### config.mk
export PLATFORM = asap7
export DESIGN_NAME = pio_cq_completer
export DESIGN_NICKNAME = d
export VERILOG_FILES = /design/src/rtl/pio_pkg.sv /design/src/rtl/pio_cq_completer.sv
export SDC_FILE = /design/constraint.sdc
export NUM_CORES = 1
export LEC_CHECK = 0
export ABC_AREA = 1
export BUFFER_PORTS_ARGS = -buffer_cell BUFx4_ASAP7_75t_R
export CORE_MARGIN = 1
export CORE_UTILIZATION = 30
export CORNER = TC
export DETAILED_ROUTE_END_ITERATION = 8
export PLACE_DENSITY = 0.62
export SLEW_MARGIN = 0
export SYNTH_ARGS = -nofsm -noshare
export SYNTH_HDL_FRONTEND = slang
export SYNTH_SLANG_ARGS = --single-unit
### constraint.sdc
# times in ps, capacitances in fF
create_clock -name user_clk -period 670 [get_ports user_clk]
set_input_delay 67 -clock user_clk [delete_from_list [all_inputs] [get_ports user_clk]]
set_output_delay 67 -clock user_clk [all_outputs]
set_load 1 [all_outputs]
### src/rtl/pio_pkg.sv
// rtl/pio_pkg.sv - PIO completer request/status codes, FSM states and CC descriptor packing
package pio_pkg;

  localparam logic [3:0] MEM_RD = 4'b0000;
  localparam logic [3:0] MEM_WR = 4'b0001;
  localparam logic [2:0] CPL_SC = 3'b000;
  localparam logic [2:0] CPL_UR = 3'b001;

  // CQ sideband and beat1 ({DW3,DW2}) field offsets
  localparam int CQ_SOP_BIT    = 40;
  localparam int CQ_DWCNT_LSB  = 0;
  localparam int CQ_TYPE_LSB   = 11;
  localparam int CQ_REQID_LSB  = 16;
  localparam int CQ_TAG_LSB    = 32;
  localparam int CQ_TC_LSB     = 57;
  localparam int CQ_ATTR_LSB   = 60;

  // CC descriptor field offsets within their dwords
  localparam int CC_BCNT_LSB   = 16;
  localparam int CC_STATUS_LSB = 11;
  localparam int CC_REQID_LSB  = 16;
  localparam int CC_CPLID_LSB  = 8;
  localparam int CC_TC_LSB     = 25;
  localparam int CC_ATTR_LSB   = 28;

  typedef enum logic [2:0] {
    S_IDLE, S_DESC, S_WDATA, S_RD_ISSUE, S_RD_WAIT, S_CC0, S_CC1, S_DRAIN
  } state_e;

  function automatic logic [31:0] cc_dw0(input logic [6:0] lower_addr, input logic [12:0] byte_count);
    logic [31:0] dw;
    dw = '0;
    dw[6:0] = lower_addr;
    dw[CC_BCNT_LSB +: 13] = byte_count;
    return dw;
  endfunction

  function automatic logic [31:0] cc_dw1(input logic [10:0] dword_count, input logic [2:0] status,
                                         input logic [15:0] requester_id);
    logic [31:0] dw;
    dw = '0;
    dw[10:0] = dword_count;
    dw[CC_STATUS_LSB +: 3] = status;
    dw[CC_REQID_LSB +: 16] = requester_id;
    return dw;
  endfunction

  function automatic logic [31:0] cc_dw2(input logic [7:0] tag, input logic [15:0] completer_id,
                                         input logic [2:0] tc, input logic [2:0] attr);
    logic [31:0] dw;
    dw = '0;
    dw[7:0] = tag;
    dw[CC_CPLID_LSB +: 16] = completer_id;
    dw[CC_TC_LSB +: 3] = tc;
    dw[CC_ATTR_LSB +: 3] = attr;
    return dw;
  endfunction

endpackage

### src/rtl/pio_cq_completer.sv
// rtl/pio_cq_completer.sv - CQ request consumer driving a register bus and returning CC read completions
module pio_cq_completer #(
  parameter int C_DATA_WIDTH = 64,
  parameter int KEEP_WIDTH   = C_DATA_WIDTH / 32,
  parameter int ADDR_WIDTH   = 12
) (
  input  logic                    user_clk,
  input  logic                    reset,
  input  logic [C_DATA_WIDTH-1:0] cq_tdata,
  input  logic [84:0]             cq_tuser,
  input  logic                    cq_tlast,
  input  logic [KEEP_WIDTH-1:0]   cq_tkeep,
  input  logic                    cq_tvalid,
  output logic                    cq_tready,
  output logic [C_DATA_WIDTH-1:0] cc_tdata,
  output logic [32:0]             cc_tuser,
  output logic                    cc_tlast,
  output logic [KEEP_WIDTH-1:0]   cc_tkeep,
  output logic                    cc_tvalid,
  input  logic                    cc_tready,
  input  logic [15:0]             completer_id,
  output logic                    reg_wr_en,
  output logic [ADDR_WIDTH-3:0]   reg_wr_addr,
  output logic [31:0]             reg_wr_data,
  output logic [3:0]              reg_wr_be,
  output logic                    reg_rd_en,
  output logic [ADDR_WIDTH-3:0]   reg_rd_addr,
  input  logic [31:0]             reg_rd_data,
  output logic [15:0]             stat_ur_count
);
  import pio_pkg::*;

  state_e                state;
  logic [ADDR_WIDTH-3:0] addr_q;
  logic [3:0]            be_q;
  logic [15:0]           req_id_q;
  logic [7:0]            tag_q;
  logic [2:0]            tc_q, attr_q;
  logic                  ur_q;
  logic [31:0]           rd_data_q, wr_data_q;
  logic [31:0]           dw0, dw1, dw2;
  logic                  cq_hs, sop;
  logic [10:0]           dw_count;
  logic [3:0]            req_type;
  logic                  unused_ok;

  assign cq_hs    = cq_tvalid & cq_tready;
  assign sop      = cq_tuser[CQ_SOP_BIT];
  assign dw_count = cq_tdata[CQ_DWCNT_LSB +: 11];
  assign req_type = cq_tdata[CQ_TYPE_LSB +: 4];
  assign unused_ok = ^{cq_tkeep, cq_tuser, cq_tdata};

  always_ff @(posedge user_clk or posedge reset) begin
    if (reset) begin
      state <= S_IDLE;
      addr_q <= '0; be_q <= '0; req_id_q <= '0; tag_q <= '0; tc_q <= '0; attr_q <= '0;
      ur_q <= 1'b0; rd_data_q <= '0; wr_data_q <= '0;
      reg_wr_en <= 1'b0; reg_rd_en <= 1'b0; stat_ur_count <= '0;
    end else begin
      reg_wr_en <= 1'b0;
      reg_rd_en <= 1'b0;
      case (state)
        S_IDLE: if (cq_hs) begin
          if (sop && !cq_tlast) begin
            addr_q <= cq_tdata[ADDR_WIDTH-1:2];
            be_q   <= cq_tuser[3:0];
            state  <= S_DESC;
          end else if (!cq_tlast) begin
            state <= S_DRAIN;
          end
        end
        S_DESC: if (cq_hs) begin
          req_id_q <= cq_tdata[CQ_REQID_LSB +: 16];
          tag_q    <= cq_tdata[CQ_TAG_LSB +: 8];
          tc_q     <= cq_tdata[CQ_TC_LSB +: 3];
          attr_q   <= cq_tdata[CQ_ATTR_LSB +: 3];
          ur_q     <= 1'b0;
          if (req_type == MEM_WR && dw_count == 11'd1 && !cq_tlast) begin
            state <= S_WDATA;
          end else if (req_type == MEM_RD && dw_count == 11'd1) begin
            reg_rd_en <= 1'b1;
            state     <= S_RD_ISSUE;
          end else begin
            if (stat_ur_count != 16'hFFFF) stat_ur_count <= stat_ur_count + 16'd1;
            // Only reads get a UR completion; everything else is silently discarded
            if (req_type == MEM_RD) begin
              ur_q      <= 1'b1;
              rd_data_q <= '0;
              state     <= S_CC0;
            end else begin
              state <= cq_tlast ? S_IDLE : S_DRAIN;
            end
          end
        end
        S_WDATA: if (cq_hs) begin
          reg_wr_en <= 1'b1;
          wr_data_q <= cq_tdata[31:0];
          state     <= cq_tlast ? S_IDLE : S_DRAIN;
        end
        S_RD_ISSUE: state <= S_RD_WAIT;
        S_RD_WAIT: begin
          rd_data_q <= reg_rd_data;
          state     <= S_CC0;
        end
        S_CC0:   if (cc_tready) state <= S_CC1;
        S_CC1:   if (cc_tready) state <= S_IDLE;
        S_DRAIN: if (cq_hs && cq_tlast) state <= S_IDLE;
        default: state <= S_IDLE;
      endcase
    end
  end

  assign dw0 = cc_dw0({addr_q[4:0], 2'b00}, ur_q ? 13'd0 : 13'd4);
  assign dw1 = cc_dw1(ur_q ? 11'd0 : 11'd1, ur_q ? CPL_UR : CPL_SC, req_id_q);
  assign dw2 = cc_dw2(tag_q, completer_id, tc_q, attr_q);

  assign cq_tready = (state == S_IDLE) || (state == S_DESC) || (state == S_WDATA) || (state == S_DRAIN);
  assign cc_tvalid = (state == S_CC0) || (state == S_CC1);
  assign cc_tlast  = (state == S_CC1);
  assign cc_tuser  = '0;
  assign cc_tkeep  = (state == S_CC0) ? KEEP_WIDTH'(2'b11) :
                     (state == S_CC1) ? (ur_q ? KEEP_WIDTH'(2'b01) : KEEP_WIDTH'(2'b11)) : '0;
  assign cc_tdata  = (state == S_CC0) ? {dw1, dw0} :
                     (state == S_CC1) ? {rd_data_q, dw2} : '0;

  assign reg_wr_addr = addr_q;
  assign reg_wr_data = wr_data_q;
  assign reg_wr_be   = be_q;
  assign reg_rd_addr = addr_q;

endmodule

==> reports/metrics.yaml, run 1 <==
status: "finished clean"
cts_tree: "built"
clock_power_share: 0.201
fin_nets: 1316
max-vdd-ir-drop_mv: 2.36
max-clock-path-buffers: 2
critPathCaptureType: "output port"
leakagePower_uw: 0.107
p_switching_uw: 417
clk_pin_slew_ps: 16
yosysWarningCount: 1
timing.rr.end: "stat_ur_count[8]$_DFFE_PP0P_"
htree_levels: 4
routedWlPerCell_um: 2.20
wl_m3_um: 1250
area_growth_pct: 33.5
pwr-share-comb: 0.464
m2_length_um: 1010
p_seq_frac: 0.335
required_ps: 603
setup_viol: 0
synth.ff_latch_count: 130
drive_above_1_share: 0.307
p_int_uw: 739
fin_crit_ps: 472
drv_cap: 0
gp_congestion: 0.557
worstMarginPinSlew_ps: 288
grt_max_degree: 89
rrSetupSlack_ps: 210
chipHeight_um: 20.7
wirelength_um: 2770
drc: 0
cp_data_arrival_time_ps: 405
ios: 380
first_iter_violations: 172
max_freq_mhz: 2120
rsz0062_at_grt: "no"
clkLatencyLatePin_ps: 85
cts_root_buf: "BUFx4"
synth_top_area_frac: 0.470
layout_setup_ws_ps: 198
skew_ps: 5.81
postSynth.asyncResetShare: 1.00
hold_class: "in -> async"
synth_flop_cell: "DFFASRHQNx1"
grt_pass1_wl_um: 4200
dr.pass1.iters: 4
power_density_nw_per_um2: 8270
via_per_inst: 6.40
synth_cells: 773
startpoint_type: "register"
coreArea_um2: 342
ff2ff_path_depth: 8
n_antenna_cell: 0
crit_type: "reg -> out"
synth-seq-area-share: 0.470
clock-sinks: 130
grt_pass1_vias: 7639
synthDistinctLibCells: 35
io_buffers: 244
cts_resized: 0
timing.final.crit_share: 0.705
timing.rr.start: "state[1]$_DFFE_PP0P_"
numCtsBuffers: 17
tns_ps: 0
synth.avg_cell_area_um2: 0.136
rows: 68
cp-endpoint: "cc_tkeep[0]"
dr_total_vias: 8075
cp_max_fo: 50
postLayoutCoreUtil: 0.409
pre_cts_slack_ps: 202
hpwlAfterDp_um: 2020
die_w_um: 20.7
slew_headroom: 0.0985
grt_usage: 0.0786
ys_top_cells_by_area: "DFFASRHQNx1 47%, AND3x1 8.2%, AO21x1 6.8%"
netlist_area_um2: 105
startpoint: "state[1]$_DFFE_PP0P_"
maxSlewViolCount: 0
grt-ovfl-total: 0
route.m4.wl_um: 315
post-cts-setup-buffers: 0
swShare: 0.361
holdBufCountCts: 0
dieArea_um2: 428
start_util: 0.306
yosysTopAreaCell: "DFFASRHQNx1"
finalHoldViolCount: 0
ant_nets: 0
==> cells in the mapped netlist (3+ instances only) <==
cell           n
INVx1        138
DFFASRHQNx1  130
AND3x1        98
BUFx2         84
AO21x1        82
NOR2x1        51
AO22x1        32
NAND2x2       25
AO32x1        24
NAND2x1       20
OAI21x1       18
AOI21x1       11
INVx2         10
XOR2x2        10
BUFx3          6
AND2x2         4
NOR3x1         4
NAND3x1        3
==> critical path, stage by stage (launching register included) <==
cell         delay, ps
DFFASRHQNx1         85
NOR2x1              47
BUFx3               70
AND2x4              41
INVx3               21
NAND2x2             22
BUFx4               28
==> flip-flops by register name, indices dropped and copies added (netlist names), 3 cells and up <==
register	flops
rd_data_q	32
reg_wr_data	32
req_id_q	16
stat_ur_count	16
reg_rd_addr	10
tag_q	8
reg_wr_be	4
attr_q	3
state	3
tc_q	3
==> final cells by class <==
class	instances	area, um2
fill	1822	202
sequential	130	49.3
multi-input combinational	398	41.6
timing repair buffer	250	25.5
tie	165	7.22
inverter	150	6.81
tap	136	3.97
clock buffer	20	3.72
clock inverter	12	1.81
==> stage by stage <==
stage | total power [uW] | std cells | hold WS (ps) | cell area [um2]
4_1_cts | 1170 | 1261 | 3.73 | 140
6_report | 1160 | 1261 | 4.43 | 140
5_1_grt | 1200 | 1261 | 0.605 | 140
2_1_floorplan | 756 | 936 | 66.1 | 112
3_5_place_dp | 932 | 1229 | 68.2 | 134
3_3_place_gp | 929 | 1228 | 67.9 | 134
==> placed cells by master (no fill, tap or decap), drive strengths merged, types with 2 or more instances in the layout <==
master | Yosys | layout
BUF | 93 | 270
INV | 150 | 159
DFFASRHQN | 130 | 130
TIEHI | 1 | 130
AND3 | 99 | 99
AO21 | 82 | 82
NOR2 | 53 | 53
NAND2 | 45 | 45
TIELO | 1 | 35
AO22 | 32 | 32
AO32 | 24 | 24
OAI21 | 18 | 18
AOI21 | 11 | 11
XOR2 | 10 | 10
NOR3 | 6 | 6
AND2 | 5 | 5
NAND3 | 4 | 4
CKINVDC | 0 | 3
OR3 | 2 | 2
OA21 | 2 | 2
==> logic make-up (layout without fill, tap and decap cells) <==
family / Yosys count / after routing / share of synthesized area
AO/OA/AOI/OAI: 171 / 171 / 0.172
XOR/XNOR: 10 / 10 / 0.0153
buffers and inverters: 243 / 432 / 0.132
flip-flops: 130 / 130 / 0.470
other: 2 / 165 / 0.000835
AND/OR/NAND/NOR: 217 / 217 / 0.209
==> power by group through the flow <==
stage	registers [uW]	logic, uW	clock network, uW
4_1_cts	388	542	236
5_1_grt	393	569	244
2_1_floorplan	389	367	0
6_report	388	537	232
3_3_place_gp	392	537	0
3_5_place_dp	393	539	0
==> worst min-delay path by stage <==
stage | from | to | slack (ps) | cells past startpoint
2_1_floorplan | rd_data_q[0]$_DFFE_PP0P_ | rd_data_q[0]$_DFFE_PP0P_ | 66 | 2
3_3_place_gp | rd_data_q[11]$_DFFE_PP0P_ | rd_data_q[11]$_DFFE_PP0P_ | 68 | 2
3_5_place_dp | rd_data_q[27]$_DFFE_PP0P_ | rd_data_q[27]$_DFFE_PP0P_ | 68 | 2
4_1_cts | reset | reg_wr_data[23]$_DFFE_PP0P_ | 4 | 2
5_1_grt | reset | reg_wr_data[23]$_DFFE_PP0P_ | 0.6 | 2
6_report | reset | reg_wr_data[23]$_DFFE_PP0P_ | 4 | 2
==> routing by layer <==
metal | global-route usage | share of wire
M7 | 0 | 0
M2 | 0.169 | 0.37
M5 | 0.0373 | 0.071
M4 | 0.0396 | 0.11
M6 | 0 | 0
M3 | 0.143 | 0.45
Note: power is estimated with default switching activity, not from simulation.
==> run 2, diff against run 1 <==
Settings changed: PLACE_DENSITY 0.62 to 0.64.
Clock period 670 ps to 410 ps, I/O delays scaled along.
==> reports/metrics.yaml, run 2 (same netlist as run 1, synthesis figures left out) <==
status: "finished clean"  # unchanged
fin_crit_ps: 379
cp_max_fo: 25  # was 50
max-vdd-ir-drop_mv: 3.61  # was 2.36 mV
grt_usage: 0.0815  # was 0.0786
required_ps: 369  # was 603 ps
slew_headroom: 0.354  # was 0.0985
via_per_inst: 6.19  # was 6.40
start_util: 0.306  # unchanged
grt-ovfl-total: 0  # unchanged
hold_class: "in -> async"  # unchanged
ff_latch_area_um2: 49.3  # unchanged
area_growth_pct: 42.4  # was 33.5%
cp_data_arrival_time_ps: 338  # was 405 ps
dieArea_um2: 428  # unchanged
worstMarginPinSlew_ps: 207  # was 288 ps
leakagePower_uw: 0.116  # was 0.107 uW
setup_viol: 0  # unchanged
holdBufCountCts: 124  # was 0
htree_levels: 4  # unchanged
crit_type: "reg -> out"  # unchanged
power_density_nw_per_um2: 12800  # was 8270 nW/um2
n_antenna_cell: 0  # unchanged
rows: 68  # unchanged
rsz0062_at_grt: "no"  # unchanged
ff2ff_path_depth: 5  # was 8
post-cts-setup-buffers: 0  # unchanged
timing.rr.start: "state[1]$_DFFE_PP0P_"  # unchanged
tns_ps: 0  # unchanged
critPathCaptureType: "output port"  # unchanged
timing.final.crit_share: 0.924
dr.pass1.iters: 4  # unchanged
startpoint: "state[2]$_DFFE_PP0P_"  # was state[1]$_DFFE_PP0P_
gp_congestion: 0.560  # was 0.557
clk_pin_slew_ps: 15  # was 16 ps
cts_resized: 0  # unchanged
grt_max_degree: 75  # was 89
maxSlewViolCount: 0  # unchanged
ant_nets: 0  # unchanged
nFillCells: 1721  # was 1822
cp_cell_sequence: "INVx1 -> AND3x1 -> BUFx3 -> AO32x1 -> BUFx4"  # was NOR2x1 -> BUFx3 -> AND2x4 -> INVx3 -> NAND2x2 -> BUFx4
timing.rr.end: "reg_rd_addr[2]$_DFFE_PP0P_"  # was stat_ur_count[8]$_DFFE_PP0P_
wirelength_um: 2850  # was 2770 um
drv_cap: 0  # unchanged
skew_ps: 6.16  # was 5.81 ps
multiInputGateArea_um2: 41.6  # unchanged
fin_nets: 1448  # was 1316
first_iter_violations: 113  # was 172
coreArea_um2: 342  # unchanged
drc: 0  # unchanged
rrSetupSlack_ps: 76  # was 210 ps
layout_commonest_cell: "BUFx4"  # unchanged
hpwlAfterDp_um: 2040  # was 2020 um
layout_common_cells: "245 x BUFx4, 137 x INVx1, 130 x DFFASRHQNx1, 130 x TIEHIx1, 125 x BUFx2"  # was 245 x BUFx4, 137 x INVx1, 130 x DFFASRHQNx1, 130 x TIEHIx1, 98 x AND3x1
max_stage_delay_ps: 83  # was 85 ps
max-clock-path-buffers: 2  # unchanged
finalHoldViolCount: 0  # unchanged
finalPower_uw: 1910  # was 1160 uW
io_buffers: 244  # unchanged
ios: 380  # unchanged
die_w_um: 20.7  # unchanged
grt_pass1_wl_um: 4410  # was 4200 um
drive_above_1_share: 0.379  # was 0.307
max_freq_mhz: 2640
chipHeight_um: 20.7  # unchanged
clkLatencyLatePin_ps: 86  # was 85 ps
numCtsBuffers: 17  # unchanged
slowest_stage: "DFFASRHQNx1"  # unchanged
clock-sinks: 130  # unchanged
startpoint_type: "register"  # unchanged
dr_total_vias: 8620  # was 8075
cts_tree: "built"  # unchanged
routedWlPerCell_um: 2.05  # was 2.20 um
grt_pass1_vias: 8348  # was 7639
cts_root_buf: "BUFx4"  # unchanged
[run 2: cell count changes in the layout (fill, tap and decap cells not counted)]
| cell | before | now |
|---|---|---|
| BUFx6f | 2 | 4 |
| BUFx2 | 2 | 125 |
| INVx3 | 3 | 7 |
| BUFx3 | 4 | 10 |
| BUFx10 | 17 | 16 |
| CKINVDCx5p33 | 3 | 1 |
| INVx6 | 1 | 3 |
| INVx4 | 5 | 3 |
[run 2: critical path, delay by kind of cell (launching register included)]
family / cells / cell delay [ps]
AND/OR/NAND/NOR: 1 / 33
AO/OA/AOI/OAI: 1 / 35
buffers and inverters: 3 / 93
flip-flops: 1 / 83
[run 2: area by class of cell]
cell class	count	share of cell area
multi-input cells	398	0.279
well taps	136	0.0266
flip-flops and latches	130	0.330
tie cells	165	0.0484
inverters	150	0.0456
clock inverters	14	0.0102
clock buffers	18	0.0231
repair buffers	382	0.237
[run 2: report_power, final]
group          internal [uW]  total, uW  switching [uW]
clock                    191        365             174
combinational            459        908             449
sequential               569        635            65.7
total                   1220       1910             689
[run 2: metal layers]
layer / wire length (um) / global-route usage / up-vias
M7: 0 / 0 / -
M6: 0 / 0 / 0
M5: 174 / 0.0341 / 0
M4: 286 / 0.0364 / 194
M3: 1340 / 0.159 / 584
M2: 1050 / 0.171 / 4614
M1: - / - / 3228
[run 2: metrics by stage]
stage | setup WS, ps | area, um2 | utilization | hold slack, ps | std cells
floorplan | 18.8 | 112 | - | 48.9 | 936
global placement | 80.0 | 135 | 0.395 | 67.9 | 1237
detailed placement | 75.1 | 135 | 0.395 | 68.2 | 1237
CTS | 26.9 | 149 | 0.436 | 6.70 | 1393
global route | 10.6 | 149 | 0.436 | 5.04 | 1393
finish | 31.2 | 149 | 0.436 | 10.8 | 1393
[run 2: how the worst max path moves through the flow]
| stage | to | slack, ps | cells past startpoint |
|---|---|---|---|
| floorplan | attr_q[0]$_DFFE_PP0P_ | 19 | 1 |
| global placement | stat_ur_count[6]$_DFFE_PP0P_ | 80 | 9 |
| detailed placement | stat_ur_count[6]$_DFFE_PP0P_ | 75 | 9 |
| CTS | cc_tdata[18] | 27 | 5 |
| global route | cc_tdata[50] | 11 | 5 |
| finish | cc_tdata[58] | 31 | 5 |
==> run 3, diff against run 2 <==
Settings changed: CTS_BUF_LIST set to BUFx4_ASAP7_75t_R BUFx8_ASAP7_75t_R, SETUP_SLACK_MARGIN set to 40.0.
==> reports/metrics.yaml, run 3 (same netlist as run 1, synthesis figures left out) <==
grt_pass1_wl_um: 4350  # was 4410 um
wl_m3_um: 1340  # about the same
clkLatencyLatePin_ps: 82  # was 86 ps
max-clock-path-buffers: 2  # unchanged
n_antenna_cell: 0  # unchanged
drive_above_1_share: 0.384  # was 0.379
max_freq_mhz: 2770  # was 2640 MHz
routedWlPerCell_um: 2.06  # was 2.05 um
numCtsBuffers: 17  # unchanged
pwr-share-comb: 0.493  # was 0.476
start_util: 0.306  # unchanged
clock-sinks: 130  # unchanged
max-vdd-ir-drop_mv: 4.11  # was 3.61 mV
drc: 0  # unchanged
grt_max_degree: 68  # was 75
cp_data_arrival_time_ps: 320  # was 338 ps
final_area_um2: 149  # about the same
cp_max_fo: 48  # was 25
area_growth_pct: 42.7  # was 42.4%
crit_type: "reg -> out"  # unchanged
cts_root_buf: "BUFx4"  # unchanged
htree_levels: 4  # unchanged
grt-ovfl-total: 0  # unchanged
critPathCaptureType: "output port"  # unchanged
cts_tree: "built"  # unchanged
grt_usage: 0.0808  # was 0.0815
clk_pin_slew_ps: 18  # was 15 ps
tns_ps: 0  # unchanged
setup_viol: 0  # unchanged
wirelength_um: 2880  # was 2850 um
cp_cell_sequence: "NOR2x2 -> BUFx10 -> AO32x1 -> BUFx4"  # was INVx1 -> AND3x1 -> BUFx3 -> AO32x1 -> BUFx4
hold_start: "reg_rd_data[9]"
slowest_stage: "DFFASRHQNx1"  # unchanged
fin_crit_ps: 361  # was 379 ps
leakagePower_uw: 0.116  # about the same
clock_power_share: 0.172  # was 0.191
drv_cap: 0  # unchanged
critPathTopFamily: "flip-flops"  # was buffers and inverters
via_per_inst: 6.25  # was 6.19
status: "finished clean"  # unchanged
p_int_uw: 1190  # was 1220 uW
m2_length_um: 1020  # was 1050 um
max_stage_delay_ps: 80  # was 83 ps
layout_commonest_cell: "BUFx4"  # unchanged
p_switching_uw: 689  # about the same
dr_total_vias: 8745  # was 8620
swShare: 0.366  # was 0.361
placed_cell_area_um2: 135  # about the same
first_iter_violations: 200  # was 113
power_density_nw_per_um2: 12600  # was 12800 nW/um2
coreArea_um2: 342  # unchanged
rows: 68  # unchanged
route.m4.wl_um: 340  # was 286 um
timing.final.crit_share: 0.880  # was 0.924
worstMarginPinSlew_ps: 202  # was 207 ps
hpwlAfterDp_um: 2050  # was 2040 um
die_w_um: 20.7  # unchanged
grt_pass1_vias: 8184  # was 8348
ios: 380  # unchanged
layout_common_cells: "245 x BUFx4, 137 x INVx1, 130 x DFFASRHQNx1, 130 x TIEHIx1, 124 x BUFx2"  # was 245 x BUFx4, 137 x INVx1, 130 x DFFASRHQNx1, 130 x TIEHIx1, 125 x BUFx2
slew_headroom: 0.367  # was 0.354
finalHoldViolCount: 0  # unchanged
nFillCells: 1694  # was 1721
startpoint: "state[1]$_DFFE_PP0P_"  # was state[2]$_DFFE_PP0P_
startpoint_type: "register"  # unchanged
io_buffers: 244  # unchanged
fin_nets: 1455  # was 1448
timing.rr.start: "state[1]$_DFFE_PP0P_"  # unchanged
worst-path-buf-inv: 2  # was 3
chipHeight_um: 20.7  # unchanged
maxSlewViolCount: 0  # unchanged
multiInputGateArea_um2: 41.6  # about the same
dr.pass1.iters: 4  # unchanged
ant_nets: 0  # unchanged
rsz0062_at_grt: "no"  # unchanged
skew_ps: 6.31  # was 6.16 ps
hold_class: "in -> reg"  # was in -> async
required_ps: 369  # about the same
dieArea_um2: 428  # unchanged
ff_latch_area_um2: 49.3  # unchanged
p_seq_frac: 0.335  # was 0.333
gp_congestion: 0.560  # about the same
-- run 3: path summary, 6_finish.rpt --
check,depth (start not counted),slack [ps],end
min in group asynchronous,4,15,reg_wr_data[23]$_DFFE_PP0P_
setup reg to reg,9,67,stat_ur_count[9]$_DFFE_PP0P_
hold reg to reg,2,68,rd_data_q[20]$_DFFE_PP0P_
max in group asynchronous,5,247,stat_ur_count[13]$_DFFE_PP0P_
setup / recovery,4,49,cc_tdata[55]
hold / removal,3,6,rd_data_q[9]$_DFFE_PP0P_
-- run 3: timing repair --
item                                    4_1_cts  5_1_grt
endpoints found under the setup margin       60       38
resized for setup                             2        3
pin swaps                                     0        1
setup buffers                                 4        2
hold buffers                                 86       38
hold endpoints to repair                    114       41
-- run 3: worst reg2reg max path: cells and delay by family (launching register included) --
family	cells	stage delay [ps]
buffers and inverters	2	78
AOI/OAI and AO/OA	2	39
DFF	1	80
and+or+nand+nor	5	126
-- run 3: per-stage QoR --
stage	setup WS, ps	total power, uW	hold slack [ps]	cells	util
3_3_place_gp	83.4	1530	68.0	1238	0.395
6_report	49.3	1880	6.25	1400	0.437
3_5_place_dp	78.6	1530	68.0	1238	0.395
5_1_grt	40.2	1960	0.458	1400	0.437
4_1_cts	40.4	1880	0.338	1360	0.428
2_1_floorplan	120	1230	48.9	936	-
-- run 3: power by group through the flow --
stage | logic [uW] | registers, uW | clock network (uW)
6_report | 929 | 631 | 323
5_1_grt | 979 | 639 | 340
4_1_cts | 923 | 632 | 328
3_5_place_dp | 890 | 644 | 0
3_3_place_gp | 886 | 642 | 0
2_1_floorplan | 599 | 635 | 0
-- run 3: cell type report --
class	instances	area share
inverters	150	0.0456
well taps	136	0.0265
repair buffers	389	0.242
tie cells	165	0.0483
clock buffers	17	0.0194
clock inverters	15	0.0103
multi-input cells	398	0.278
flip-flops and latches	130	0.330
-- run 3: layer usage --
| metal | track usage | part of all wire | up-vias |
|---|---|---|---|
| M1 | - | - | 3242 |
| M2 | 0.172 | 0.35 | 4653 |
| M3 | 0.153 | 0.47 | 647 |
| M4 | 0.0413 | 0.12 | 201 |
| M5 | 0.0325 | 0.061 | 2 |
| M6 | 0 | 0 | 0 |
| M7 | 0 | 0 | - |
